<file path="config.mk">
export PLATFORM = ihp-sg13g2
export DESIGN_NAME = parking_manager
export DESIGN_NICKNAME = d
export VERILOG_FILES = /design/src/rtl/parking_manager.sv
export SDC_FILE = /design/constraint.sdc
export NUM_CORES = 1
export LEC_CHECK = 0
export BUFFER_PORTS_ARGS = -buffer_cell sg13g2_buf_4
export CORE_UTILIZATION = 35
export CTS_BUF_LIST = sg13g2_buf_8
export DETAILED_ROUTE_END_ITERATION = 16
export PLACE_DENSITY = 0.54
export SYNTH_ARGS = -nofsm -noshare
export SYNTH_HDL_FRONTEND = slang
export SYNTH_SLANG_ARGS = --single-unit
</file>
<file path="constraint.sdc">
create_clock -name clk -period 1.5 [get_ports clk]
set_input_delay 0.075 -clock clk [delete_from_list [all_inputs] [get_ports clk]]
set_output_delay 0.075 -clock clk [all_outputs]
set_load 0.02 [all_outputs]
</file>
<file path="src/rtl/parking_manager.sv">
// Purpose : parking-lot occupancy tracker with per-hour peak log and end-of-day report readout.
// Latency : occupancy/hour/rejected update one cycle after the request; rd_max is combinational from rd_addr.
// Backpr.  : none; requests are sampled every cycle, refused enters pulse 'rejected', REPORT ignores requests.
//
// Ports   : clk, reset (async active-low, deassertion synchronized), enter/exit/increase_time requests,
//           occupancy/full/hour status, end_day, rush_start/rush_end with no_rush/no_end invalid flags,
//           rd_addr/rd_max report readout, rejected pulse, reject_count.
// Option  : define PARKING_REJECT_COUNT_EN to build the saturating refused-entry counter;
//           otherwise reject_count is tied to zero.
module parking_manager #(
    parameter int CAPACITY  = 3,
    parameter int HOURS     = 8,
    parameter int READ_HOLD = 1
) (
    input  logic                          clk,
    input  logic                          reset,
    input  logic                          enter,
    input  logic                          exit,
    input  logic                          increase_time,
    output logic [$clog2(CAPACITY+1)-1:0] occupancy,
    output logic                          full,
    output logic [$clog2(HOURS)-1:0]      hour,
    output logic                          end_day,
    output logic [$clog2(HOURS)-1:0]      rush_start,
    output logic [$clog2(HOURS)-1:0]      rush_end,
    output logic                          no_rush,
    output logic                          no_end,
    output logic [$clog2(HOURS)-1:0]      rd_addr,
    output logic [$clog2(CAPACITY+1)-1:0] rd_max,
    output logic                          rejected,
    output logic [7:0]                    reject_count
);
    localparam int OW = $clog2(CAPACITY+1);
    localparam int HW = $clog2(HOURS);

    typedef enum logic {DAY = 1'b0, REPORT = 1'b1} state_t;

    state_t          r_state;
    state_t          w_state_nxt;
    logic            r_run;
    logic [OW-1:0]   r_occ;
    logic [HW-1:0]   r_hour;
    logic [OW-1:0]   r_log [HOURS];
    logic [HW-1:0]   r_rush_start;
    logic [HW-1:0]   r_rush_end;
    logic            r_no_rush;
    logic            r_no_end;
    logic            r_rejected;
    logic [HW-1:0]   r_rd_addr;
    logic [24:0]     r_hold;

    logic            w_act;
    logic            w_full;
    logic            w_last_hour;
    logic            w_reject;
    logic [OW-1:0]   w_occ_nxt;

    // r_run stays low for the first edge after reset release, so the reset
    // deassertion is seen synchronously and the second edge takes the first action.
    always_ff @(posedge clk or negedge reset) begin
        if (!reset) r_run <= 1'b0;
        else        r_run <= 1'b1;
    end

    assign w_act       = r_run && (r_state == DAY);
    assign w_full      = (r_occ == OW'(CAPACITY));
    assign w_last_hour = (r_hour == HW'(HOURS-1));

    // Simultaneous enter+exit cancel: no occupancy change and no refusal.
    always_comb begin
        w_occ_nxt = r_occ;
        w_reject  = 1'b0;
        if (enter && !exit) begin
            if (w_full) w_reject  = 1'b1;
            else        w_occ_nxt = r_occ + 1'b1;
        end else if (exit && !enter && (r_occ != '0)) begin
            w_occ_nxt = r_occ - 1'b1;
        end
    end

    always_ff @(posedge clk or negedge reset) begin
        if (!reset) r_state <= DAY;
        else        r_state <= w_state_nxt;
    end

    // REPORT is terminal until reset.
    always_comb begin
        w_state_nxt = r_state;
        if (w_act && increase_time && w_last_hour) w_state_nxt = REPORT;
    end

    always_ff @(posedge clk or negedge reset) begin
        if (!reset) begin
            r_occ        <= '0;
            r_hour       <= '0;
            r_rush_start <= '0;
            r_rush_end   <= '0;
            r_no_rush    <= 1'b1;
            r_no_end     <= 1'b1;
            r_rejected   <= 1'b0;
            for (int i = 0; i < HOURS; i++) r_log[i] <= '0;
        end else begin
            r_rejected <= w_act && w_reject;
            if (w_act) begin
                r_occ <= w_occ_nxt;
                if (w_occ_nxt > r_log[r_hour]) r_log[r_hour] <= w_occ_nxt;
                // Cars present at the hour change are the new hour's starting peak.
                if (increase_time && !w_last_hour) begin
                    r_hour                <= r_hour + 1'b1;
                    r_log[r_hour + 1'b1]  <= w_occ_nxt;
                end
                // next occupancy cannot be both CAPACITY and 0, so rush end is
                // only ever latched on a later cycle than rush start.
                if (r_no_rush && (w_occ_nxt == OW'(CAPACITY))) begin
                    r_rush_start <= r_hour;
                    r_no_rush    <= 1'b0;
                end else if (!r_no_rush && r_no_end && (w_occ_nxt == '0)) begin
                    r_rush_end <= r_hour;
                    r_no_end   <= 1'b0;
                end
            end
        end
    end

    // Report address walks the log, dwelling READ_HOLD cycles per entry.
    always_ff @(posedge clk or negedge reset) begin
        if (!reset) begin
            r_rd_addr <= '0;
            r_hold    <= '0;
        end else if (r_run && (r_state == REPORT)) begin
            if (r_hold == 25'(READ_HOLD-1)) begin
                r_hold    <= '0;
                r_rd_addr <= (r_rd_addr == HW'(HOURS-1)) ? '0 : r_rd_addr + 1'b1;
            end else begin
                r_hold <= r_hold + 1'b1;
            end
        end
    end

`ifdef PARKING_REJECT_COUNT_EN
    logic [7:0] r_rej_cnt;
    always_ff @(posedge clk or negedge reset) begin
        if (!reset)                                        r_rej_cnt <= '0;
        else if (w_act && w_reject && (r_rej_cnt != 8'hFF)) r_rej_cnt <= r_rej_cnt + 1'b1;
    end
    assign reject_count = r_rej_cnt;
`else
    assign reject_count = 8'd0;
`endif

    assign occupancy  = r_occ;
    assign full       = w_full;
    assign hour       = r_hour;
    assign end_day    = (r_state == REPORT);
    assign rush_start = r_rush_start;
    assign rush_end   = r_rush_end;
    assign no_rush    = r_no_rush;
    assign no_end     = r_no_end;
    assign rd_addr    = r_rd_addr;
    assign rd_max     = r_log[r_rd_addr];
    assign rejected   = r_rejected;
endmodule

</file>
==> qor.yml, run 1 <==
rsz0062_at_grt: "yes"
drcViolationCount: 0
nNetsFinal: 406
num_rows: 33
core_um2: 15800
cp.arrival_ns: 1.62
antenna_found_initial: 0
crit_type: "flop to flop"
skew_ns: 0.00415
synthesis.area_um2: 5660
initial_utilization_pct: 35.8
vias_per_cell: 6.03
critPathMaxFanout: 8
setup_violations: 1
routabilityCongestion: 0.491
hp-class: "input pin to async pin"
crit_path_end_kind: "flop"
drt_iter0_drc: 117
synth_warnings: 1
reg2reg_setup_slack_ns: -0.01
syn_area_per_cell_um2: 18.5
leakage_nw: 590
die_w_um: 162
layout_common_cells: "dfrbpq_1, buf_1, nand2_1"
vdd_drop_max_mv: 12.9
dp_hpwl_um: 8010
grt_max_degree: 17
cts.clk_slew.worst_paths_ns: 0.03
ant_nets: 0
htree_levels: 4
crit_path_start: "hour[0]"
cap_violations: 0
violations: "fanout limit, setup timing"
drv_fanout: 1
rr_worst_depth: 9
syn_to_final_growth_pct: 23.3
die_h_um: 162
cts_root_buf: "buf_8"
dp.cells: 373
critPathLaunchType: "flop"
powerDensity_nw_per_um2: 565
clkSinkCount: 60
grt-ovfl-total: 0
drv_slew: 0
layout_setup_ws_ns: -0.0113
final-hold-violation-count: 0
synth_cells: 306
grtUsageTotal_pct: 5.67
timing.rr.end: "r_log[6]"
grt_pass1_wl_um: 16900
drt-total-wl_um: 10400
seq_area_frac_synth_pct: 51.9
status: "finished, violations left"
cts-buffers-inserted: 17
synth_top_flop_cell: "dfrbpq_1"
final_common_cell: "dfrbpq_1"
wl_per_cell_um: 25.3
drt_first_pass_iters: 4
cts_tree: "built"
tapCellCount: 0
synth-seq-cells: 60
cts_max_path_buffers: 2
worstSetupEndpoint: "r_log[6]"
vias: 2491
max_slew_margin_pct: 87.6
clock_latency_ns: 0.22
fin_crit_sh_pct: 101
pin_count: 34
worst_pin_slew_ns: 0.310
die_area_um2: 26300
portBuffers: 25
n_antenna_cell: 0
hold-worst-slack_ns: 0.0602
fmax_mhz: 662
cp.required_ns: 1.60
grt_pass1_vias: 2635
finalCriticalPeriod_ns: 1.51
synth.distinct_cells: 33
final_cells: 413
drive_gt1_share_pct: 17.4
r2r_start: "hour[0]"
[where the power goes]
part	internal (mW)	switching, mW
clock	0.850	0.495
combinational	0.219	0.130
sequential	2.18	0.0666
[stage by stage]
stage | instance area, µm² | utilization (%) | TNS [ns] | setup slack (ns) | power (mW)
2_1_floorplan | 5730 | - | -0.00697 | -0.00349 | 2.49
3_3_place_gp | 6360 | 40.2 | -0.0223 | -0.00859 | 2.62
3_5_place_dp | 6360 | 40.2 | -0.107 | -0.0292 | 2.63
4_1_cts | 6850 | 43.3 | -0.0633 | -0.0202 | 3.99
5_1_grt | 6980 | 44.2 | -0.917 | -0.0928 | 4.09
6_report | 6980 | 44.2 | -0.0113 | -0.0113 | 3.95
[cell usage after synthesis (all sizes together), types with 10 or more instances]
library cell	number	area, µm²
nor2	12	87.1
inv	10	54.4
a21oi	12	109
xnor2	19	276
nand3	12	109
o21ai	13	118
dfrbpq	60	2940
nor2b	10	90.7
mux2	19	345
buf	20	154
and2	13	118
nand2	32	232
[critical path: stages, from the launching register on]
cell      delay (ns)
dfrbpq_2        0.24
buf_2           0.12
and2_1          0.09
mux4_1          0.16
a21o_1          0.10
o21ai_1         0.10
a22oi_1         0.20
buf_2           0.15
nor2_1          0.04
or4_1           0.19
[how the worst min path moves through the flow]
stage	startpoint	to
after floorplan	reset	hour[1]
after global placement	rush_start[2]	rush_start[2]
after detailed placement	rush_start[0]	rush_start[0]
after CTS	reset	r_log[10]
after global routing	reset	r_log[10]
final	reset	r_log[10]
[cell type report]
cell class	instances	area [µm²]
inverter	10	54.4
sequential	60	2950
timing repair buffer	89	891
clock buffer	17	401
fill	963	8820
clock inverter	14	76.2
multi-input combinational	214	2550
tie	9	65.3
[kinds of logic (layout without fill, tap and decap cells)]
family	count (synthesis)	count (layout)	synth area share (%)
xor+xnor	27	27	6.92
compound gates	40	40	7.30
mux	24	24	9.45
other cells	2	9	0.256
buf+inv	30	130	3.68
simple gates	123	123	20.5
flops	60	60	51.9
[flip-flops by register name, summed over array words and instances (netlist names), 2 cells and up]
name / flops
occupancy: 2
rush_start: 3
hour: 3
rd_addr: 3
r_hold: 25
rush_end: 3
r_log: 16
[per-layer routing]
metal | vias up | global-route usage, % | wire length [µm]
Metal4 | 0 | 0 | 169
Metal5 | - | 0 | 0
Metal3 | 38 | 9.19 | 4600
Metal1 | 1316 | - | -
Metal2 | 1137 | 14.0 | 5670
[repair_timing]
action | in CTS | in global routing
setup endpoints to repair | 11 | 21
pin swaps | 3 | 17
resized for setup | 1 | 18
setup buffers | 2 | 8
hold buffers | 0 | 0
hold endpoints to repair | 0 | 0
(Power assumes the default switching activity.)
==> inputs of run 2 (changes only) <==
Settings changed: CTS_BUF_LIST sg13g2_buf_8 to default.
==> run 2 against run 1 <==
The run still ends with fanout limit, setup timing unresolved. Design area is 1.1% higher. Die area stayed put. Worst hold slack better by 0.11 ns. Clock-buffer cell count increased by 10. Sequential share of layout area is 0.44 points lower. Sequential power barely moved. Core utilization is 0.47 points higher. Global-route usage barely moved. Register-to-register slack about the same. Via count grew 0.32%. Final cell count rose by 0.97%.
==> qor.yml, run 2 (synthesis gave the netlist of run 1 again) <==
clkSinkCount: 60
dpl_cell_area_um2: 6360
wl_per_cell_um: 25.1
routabilityCongestion: 0.491
skew_ns: 0.00381
antenna_found_initial: 0
max_slew_margin_pct: 87.9
drcViolationCount: 0
nNetsFinal: 410
pin_count: 34
crit_type: "flop to flop"
violations: "fanout limit, setup timing"
die_w_um: 162
htree_levels: 4
cp.arrival_ns: 1.72
design_area_um2: 7060
dp.cells: 373
cap_violations: 0
layout_setup_ws_ns: -0.0139
critPathMaxFanout: 8
n_antenna_cell: 0
fmax_mhz: 661
drive_gt1_share_pct: 17.3
critPathBufInv: 2
ant_nets: 0
layout_common_cells: "buf_1, dfrbpq_1, nand2_1"
vias: 2499
grtUsageTotal_pct: 5.68
cpMostUsedCell: "buf_2"
drt_first_pass_iters: 4
status: "finished, violations left"
powerDensity_nw_per_um2: 564
grt_max_degree: 17
drv_fanout: 1
rsz0062_at_grt: "yes"
cp.required_ns: 1.71
top_register: "r_hold"
critPathLaunchType: "flop"
largest_reg_flops: 25
crit_path_end_kind: "flop"
core_um2: 15800
cts-buffers-inserted: 17
leakage_nw: 589
drt-total-wl_um: 10500
slowest_delay_ns: 0.24
dp_hpwl_um: 8010
tapCellCount: 0
die_area_um2: 26300
vdd_drop_max_mv: 8.78
worst_pin_slew_ns: 0.303
die_h_um: 162
grt-ovfl-total: 0
hp-class: "input pin to flop"
finalCriticalPeriod_ns: 1.51
cts_max_path_buffers: 2
setup_violations: 1
crit_family: "compound AO/OA/AOI/OAI gates"
syn_to_final_growth_pct: 24.6
portBuffers: 25
cts_tree: "built"
vias_per_cell: 5.99
final_cells: 417
final-hold-violation-count: 0
fin_crit_sh_pct: 101
grt_pass1_vias: 2651
cts_root_buf: "buf_4"
clock_latency_ns: 0.33
drt_iter0_drc: 100
cts.clk_slew.worst_paths_ns: 0.03
initial_utilization_pct: 35.8
grt_pass1_wl_um: 17000
dp_slack_ns: -0.0292
drv_slew: 0
worstPathCellList: "buf_2 -> and2_1 -> mux4_1 -> a21o_1 -> o21ai_1 -> a22oi_1 -> buf_2 -> nor2_1 -> or4_1"
num_rows: 33
final_common_cell: "buf_1"
reg_top3: "r_hold x25, r_log x16"
crit_path_top_delay_cell: "dfrbpq_2"
## run 2: final timing paths
check                            from      endpoint  slack [ns]  cells past startpoint
min                             enter  occupancy[1]        0.17                      4
max                           hour[0]      r_log[6]       -0.01                      9
max in group asynchronous       reset     r_hold[1]        0.69                      4
max reg2reg                   hour[0]      r_log[6]       -0.01                      9
min reg2reg                r_hold[24]    r_hold[24]        0.28                      1
min in group asynchronous       reset     r_log[10]        0.33                      2
## run 2: tightest hold or removal path, delay by kind of cell
family / cells / cell delay [ns]
simple gates: 1 / 0.06
buf+inv: 1 / 0.07
compound gates: 2 / 0.26
## run 2: where the power goes
group	internal (mW)	switching, mW	total (mW)
Clock	0.885	0.494	1.38
Sequential	2.18	0.0663	2.25
Combinational	0.224	0.130	0.355
Total	3.29	0.691	3.98
## run 2: layout make-up
class | count | area, µm²
sequential | 60 | 2950
inverter | 10 | 54.4
clock inverter | 4 | 21.8
multi-input combinational | 214 | 2550
tie | 9 | 65.3
fill | 948 | 8750
timing repair buffer | 93 | 956
clock buffer | 27 | 464
## run 2: stage by stage
stage,hold WS [ns],TNS (ns),total power [mW],util (%)
detailed placement,0.282,-0.107,2.63,40.2
finish,0.168,-0.0139,3.98,44.7
CTS,0.165,-0.0620,4.02,43.8
global placement,0.277,-0.0223,2.62,40.2
global route,0.179,-1.05,4.12,44.7
floorplan,0.172,-0.00697,2.49,-
## run 2: timing repair
action	in CTS	in global routing
setup endpoints to repair	11	21
endpoints found under the hold margin	6	0
setup buffers	2	8
pin swaps	3	17
hold buffers	4	0
resized for setup	1	18
## run 2: routing by layer
metal	up-vias	GRT usage, %	routed length (µm)
Metal5	-	0	0
Metal4	0	0	306
Metal3	53	9.16	4550
Metal2	1122	14.1	5600
Metal1	1324	-	-
==> inputs of run 3 (changes only) <==
Settings changed: ABC_AREA from default to 1.
==> run 3 against run 2 <==
The flow finishes with violations (fanout limit). Sequential share of layout area rose by 1.7 points. Combinational power rose by 120%. Sequential power rose by 4%. Power rose by 10%. Critical path type unchanged. Critical endpoint is now r_log[12].
==> qor.yml, run 3 <==
vias: 2703
worstSetupEndpoint: "r_log[12]"
synth-seq-cells: 60
yosysTopAreaCell: "dfrbpq_1"
largest_reg_flops: 25
cts_max_path_buffers: 2
rr_worst_depth: 11
syn_to_final_growth_pct: 18.5
crit_path_start: "hour[0]"
grt_max_degree: 17
r2r_start: "hour[0]"
setup_violations: 0
cts_root_buf: "buf_4"
synth_top_area_share_pct: 51.4
final_util_pct: 42.7
worst_pin_slew_ns: 0.377
tapCellCount: 0
synth_cells: 380
final_common_cell: "nand2_1"
grt_pass1_vias: 2742
dp_hpwl_um: 8160
die_w_um: 163
final_cells: 460
drt_iter0_drc: 126
leakage_nw: 601
cp.required_ns: 1.71
hold-worst-slack_ns: 0.248
yosysMostFrequentCell: "nand2_1"
ant_nets: 0
die_area_um2: 26500
vdd_drop_max_mv: 8.18
routabilityCongestion: 0.483
max_slew_margin_pct: 85.0
synth.distinct_cells: 31
final-hold-violation-count: 0
fmax_mhz: 715
reg_top3: "r_hold x25, r_log x16"
status: "finished, violations left"
cp.arrival_ns: 1.61
timing.rr.end: "r_log[12]"
vias_per_cell: 5.88
grtUsageTotal_pct: 5.80
cpMostUsedCell: "nand2_1"
finalCriticalPeriod_ns: 1.40
grt_busiest_layer: "Metal2"
critPathLaunchType: "flop"
crit_path_top_delay_cell: "dfrbpq_1"
portBuffers: 25
rsz0062_at_grt: "no"
antenna_found_initial: 0
synth_warnings: 1
drcViolationCount: 0
fillers: 988
initial_utilization_pct: 36.0
drt_first_pass_iters: 4
path_depth: 11
cts-buffers-inserted: 17
nNetsFinal: 463
seq_area_frac_synth_pct: 51.4
grt_use_metal3_pct: 8.97
clkSinkCount: 60
use_metal2_pct: 14.9
top_register: "r_hold"
cts.clk_slew.worst_paths_ns: 0.03
num_rows: 33
die_h_um: 163
dp.cells: 432
critPathMaxFanout: 7
ys_top_cells_by_area: "dfrbpq_1, nand2_1, nand3_1, nor2_1, xnor2_1"
wl_per_cell_um: 22.9
syn_area_per_cell_um2: 15.0
grtUsagemetal4_pct: 0
core_um2: 15900
pin_count: 34
drt-total-wl_um: 10600
skew_ns: 0.00227
crit_path_end_kind: "flop"
hp-class: "input pin to flop"
crit_family: "simple AND/OR/NAND/NOR gates"
layout_common_cells: "nand2_1, dfrbpq_1, nand3_1"
grt_pass1_wl_um: 17100
fin_crit_sh_pct: 93.2
synthesis.area_um2: 5720
cts_tree: "built"
violations: "fanout limit"
crit_type: "flop to flop"
critPathBufInv: 2
grt-ovfl-total: 0
htree_levels: 4
cap_violations: 0
drv_fanout: 1
synthTopCellsByCount: "nand2_1, dfrbpq_1, nand3_1"
reg2reg_setup_slack_ns: 0.10
n_antenna_cell: 0
powerDensity_nw_per_um2: 649
synth_top_flop_cell: "dfrbpq_1"
worstPathCellList: "buf_2 -> nor2_1 -> nand2_1 -> nand2_1 -> nor2_1 -> nand3_1 -> nand2_1 -> buf_1 -> nand4_1 -> nand3_1 -> nand2_1"
clock_latency_ns: 0.33
drive_gt1_share_pct: 13.0
drv_slew: 0
tns_ns: 0
slowest_delay_ns: 0.26
## run 3: changes by cell type after synthesis, sizes merged, moves of 4 or more
cell	delta
nand3	+32
nand4	+5
mux4	-5
mux2	-16
nand2	+69
inv	+22
and3	-5
and2	-13
nor2	+16
nor2b	-4
and4	-7
xnor2	-7
## run 3: logic make-up (layout without fill, tap and decap cells)
family / count (synthesis) / in the layout / share of synthesized area, %
AND/OR/NAND/NOR: 211 / 211 / 30.9
buffers and inverters: 50 / 123 / 5.78
other: 2 / 9 / 0.254
flip-flops: 60 / 60 / 51.4
AO/OA/AOI/OAI: 37 / 37 / 6.38
XOR/XNOR: 17 / 17 / 4.32
multiplexers: 3 / 3 / 0.952
## run 3: report_power, final
| group | switching, mW | internal (mW) |
|---|---|---|
| clock network | 0.459 | 0.809 |
| registers | 0.0712 | 2.27 |
| logic | 0.471 | 0.309 |
## run 3: repair_timing
action,4_1_cts,5_1_grt
setup buffers,0,3
endpoints found under the setup margin,0,11
hold buffers,4,0
endpoints found under the hold margin,3,0
resized for setup,0,7
## run 3: area by class of cell
| type | instances | area [µm²] | share of cell area [%] |
|---|---|---|---|
| clock buffers | 17 | 392 | 5.78 |
| clock inverters | 4 | 21.8 | 0.321 |
| multi-input cells | 268 | 2440 | 36.0 |
| inverters | 32 | 178 | 2.62 |
| repair buffers | 70 | 735 | 10.8 |
| flip-flops and latches | 60 | 2940 | 43.5 |
| tie cells | 9 | 65.3 | 0.964 |
## run 3: per-stage QoR
stage                     power [mW]  setup slack [ns]  area, µm²
after CTS                       4.43             0.108       6730
after global placement          3.14             0.127       6250
after floorplan                 2.82             0.149       5770
after detailed placement        3.14             0.112       6250
final                           4.39             0.102       6780
after global routing            4.60           0.00128       6780
## run 3: worst reg2reg max path, delay by kind of cell (launching register included)
kind	cells	stage delay [ns]
flip-flops	1	0.26
buffers and inverters	2	0.27
AND/OR/NAND/NOR	9	0.75
## run 3: per-layer routing
| metal | vias up | wire length, µm |
|---|---|---|
| Metal1 | 1459 | - |
| Metal2 | 1203 | 5840 |
| Metal3 | 41 | 4470 |
| Metal4 | 0 | 236 |
| Metal5 | - | 0 |
## run 3: worst min-delay path by stage
stage	from	to	cells after the start
final	enter	occupancy[1]	6
after global routing	reset	r_hold[15]	2
after CTS	enter	occupancy[1]	6
after detailed placement	reset	r_hold[15]	1
after global placement	reset	r_hold[15]	1
after floorplan	reset	end_day	0
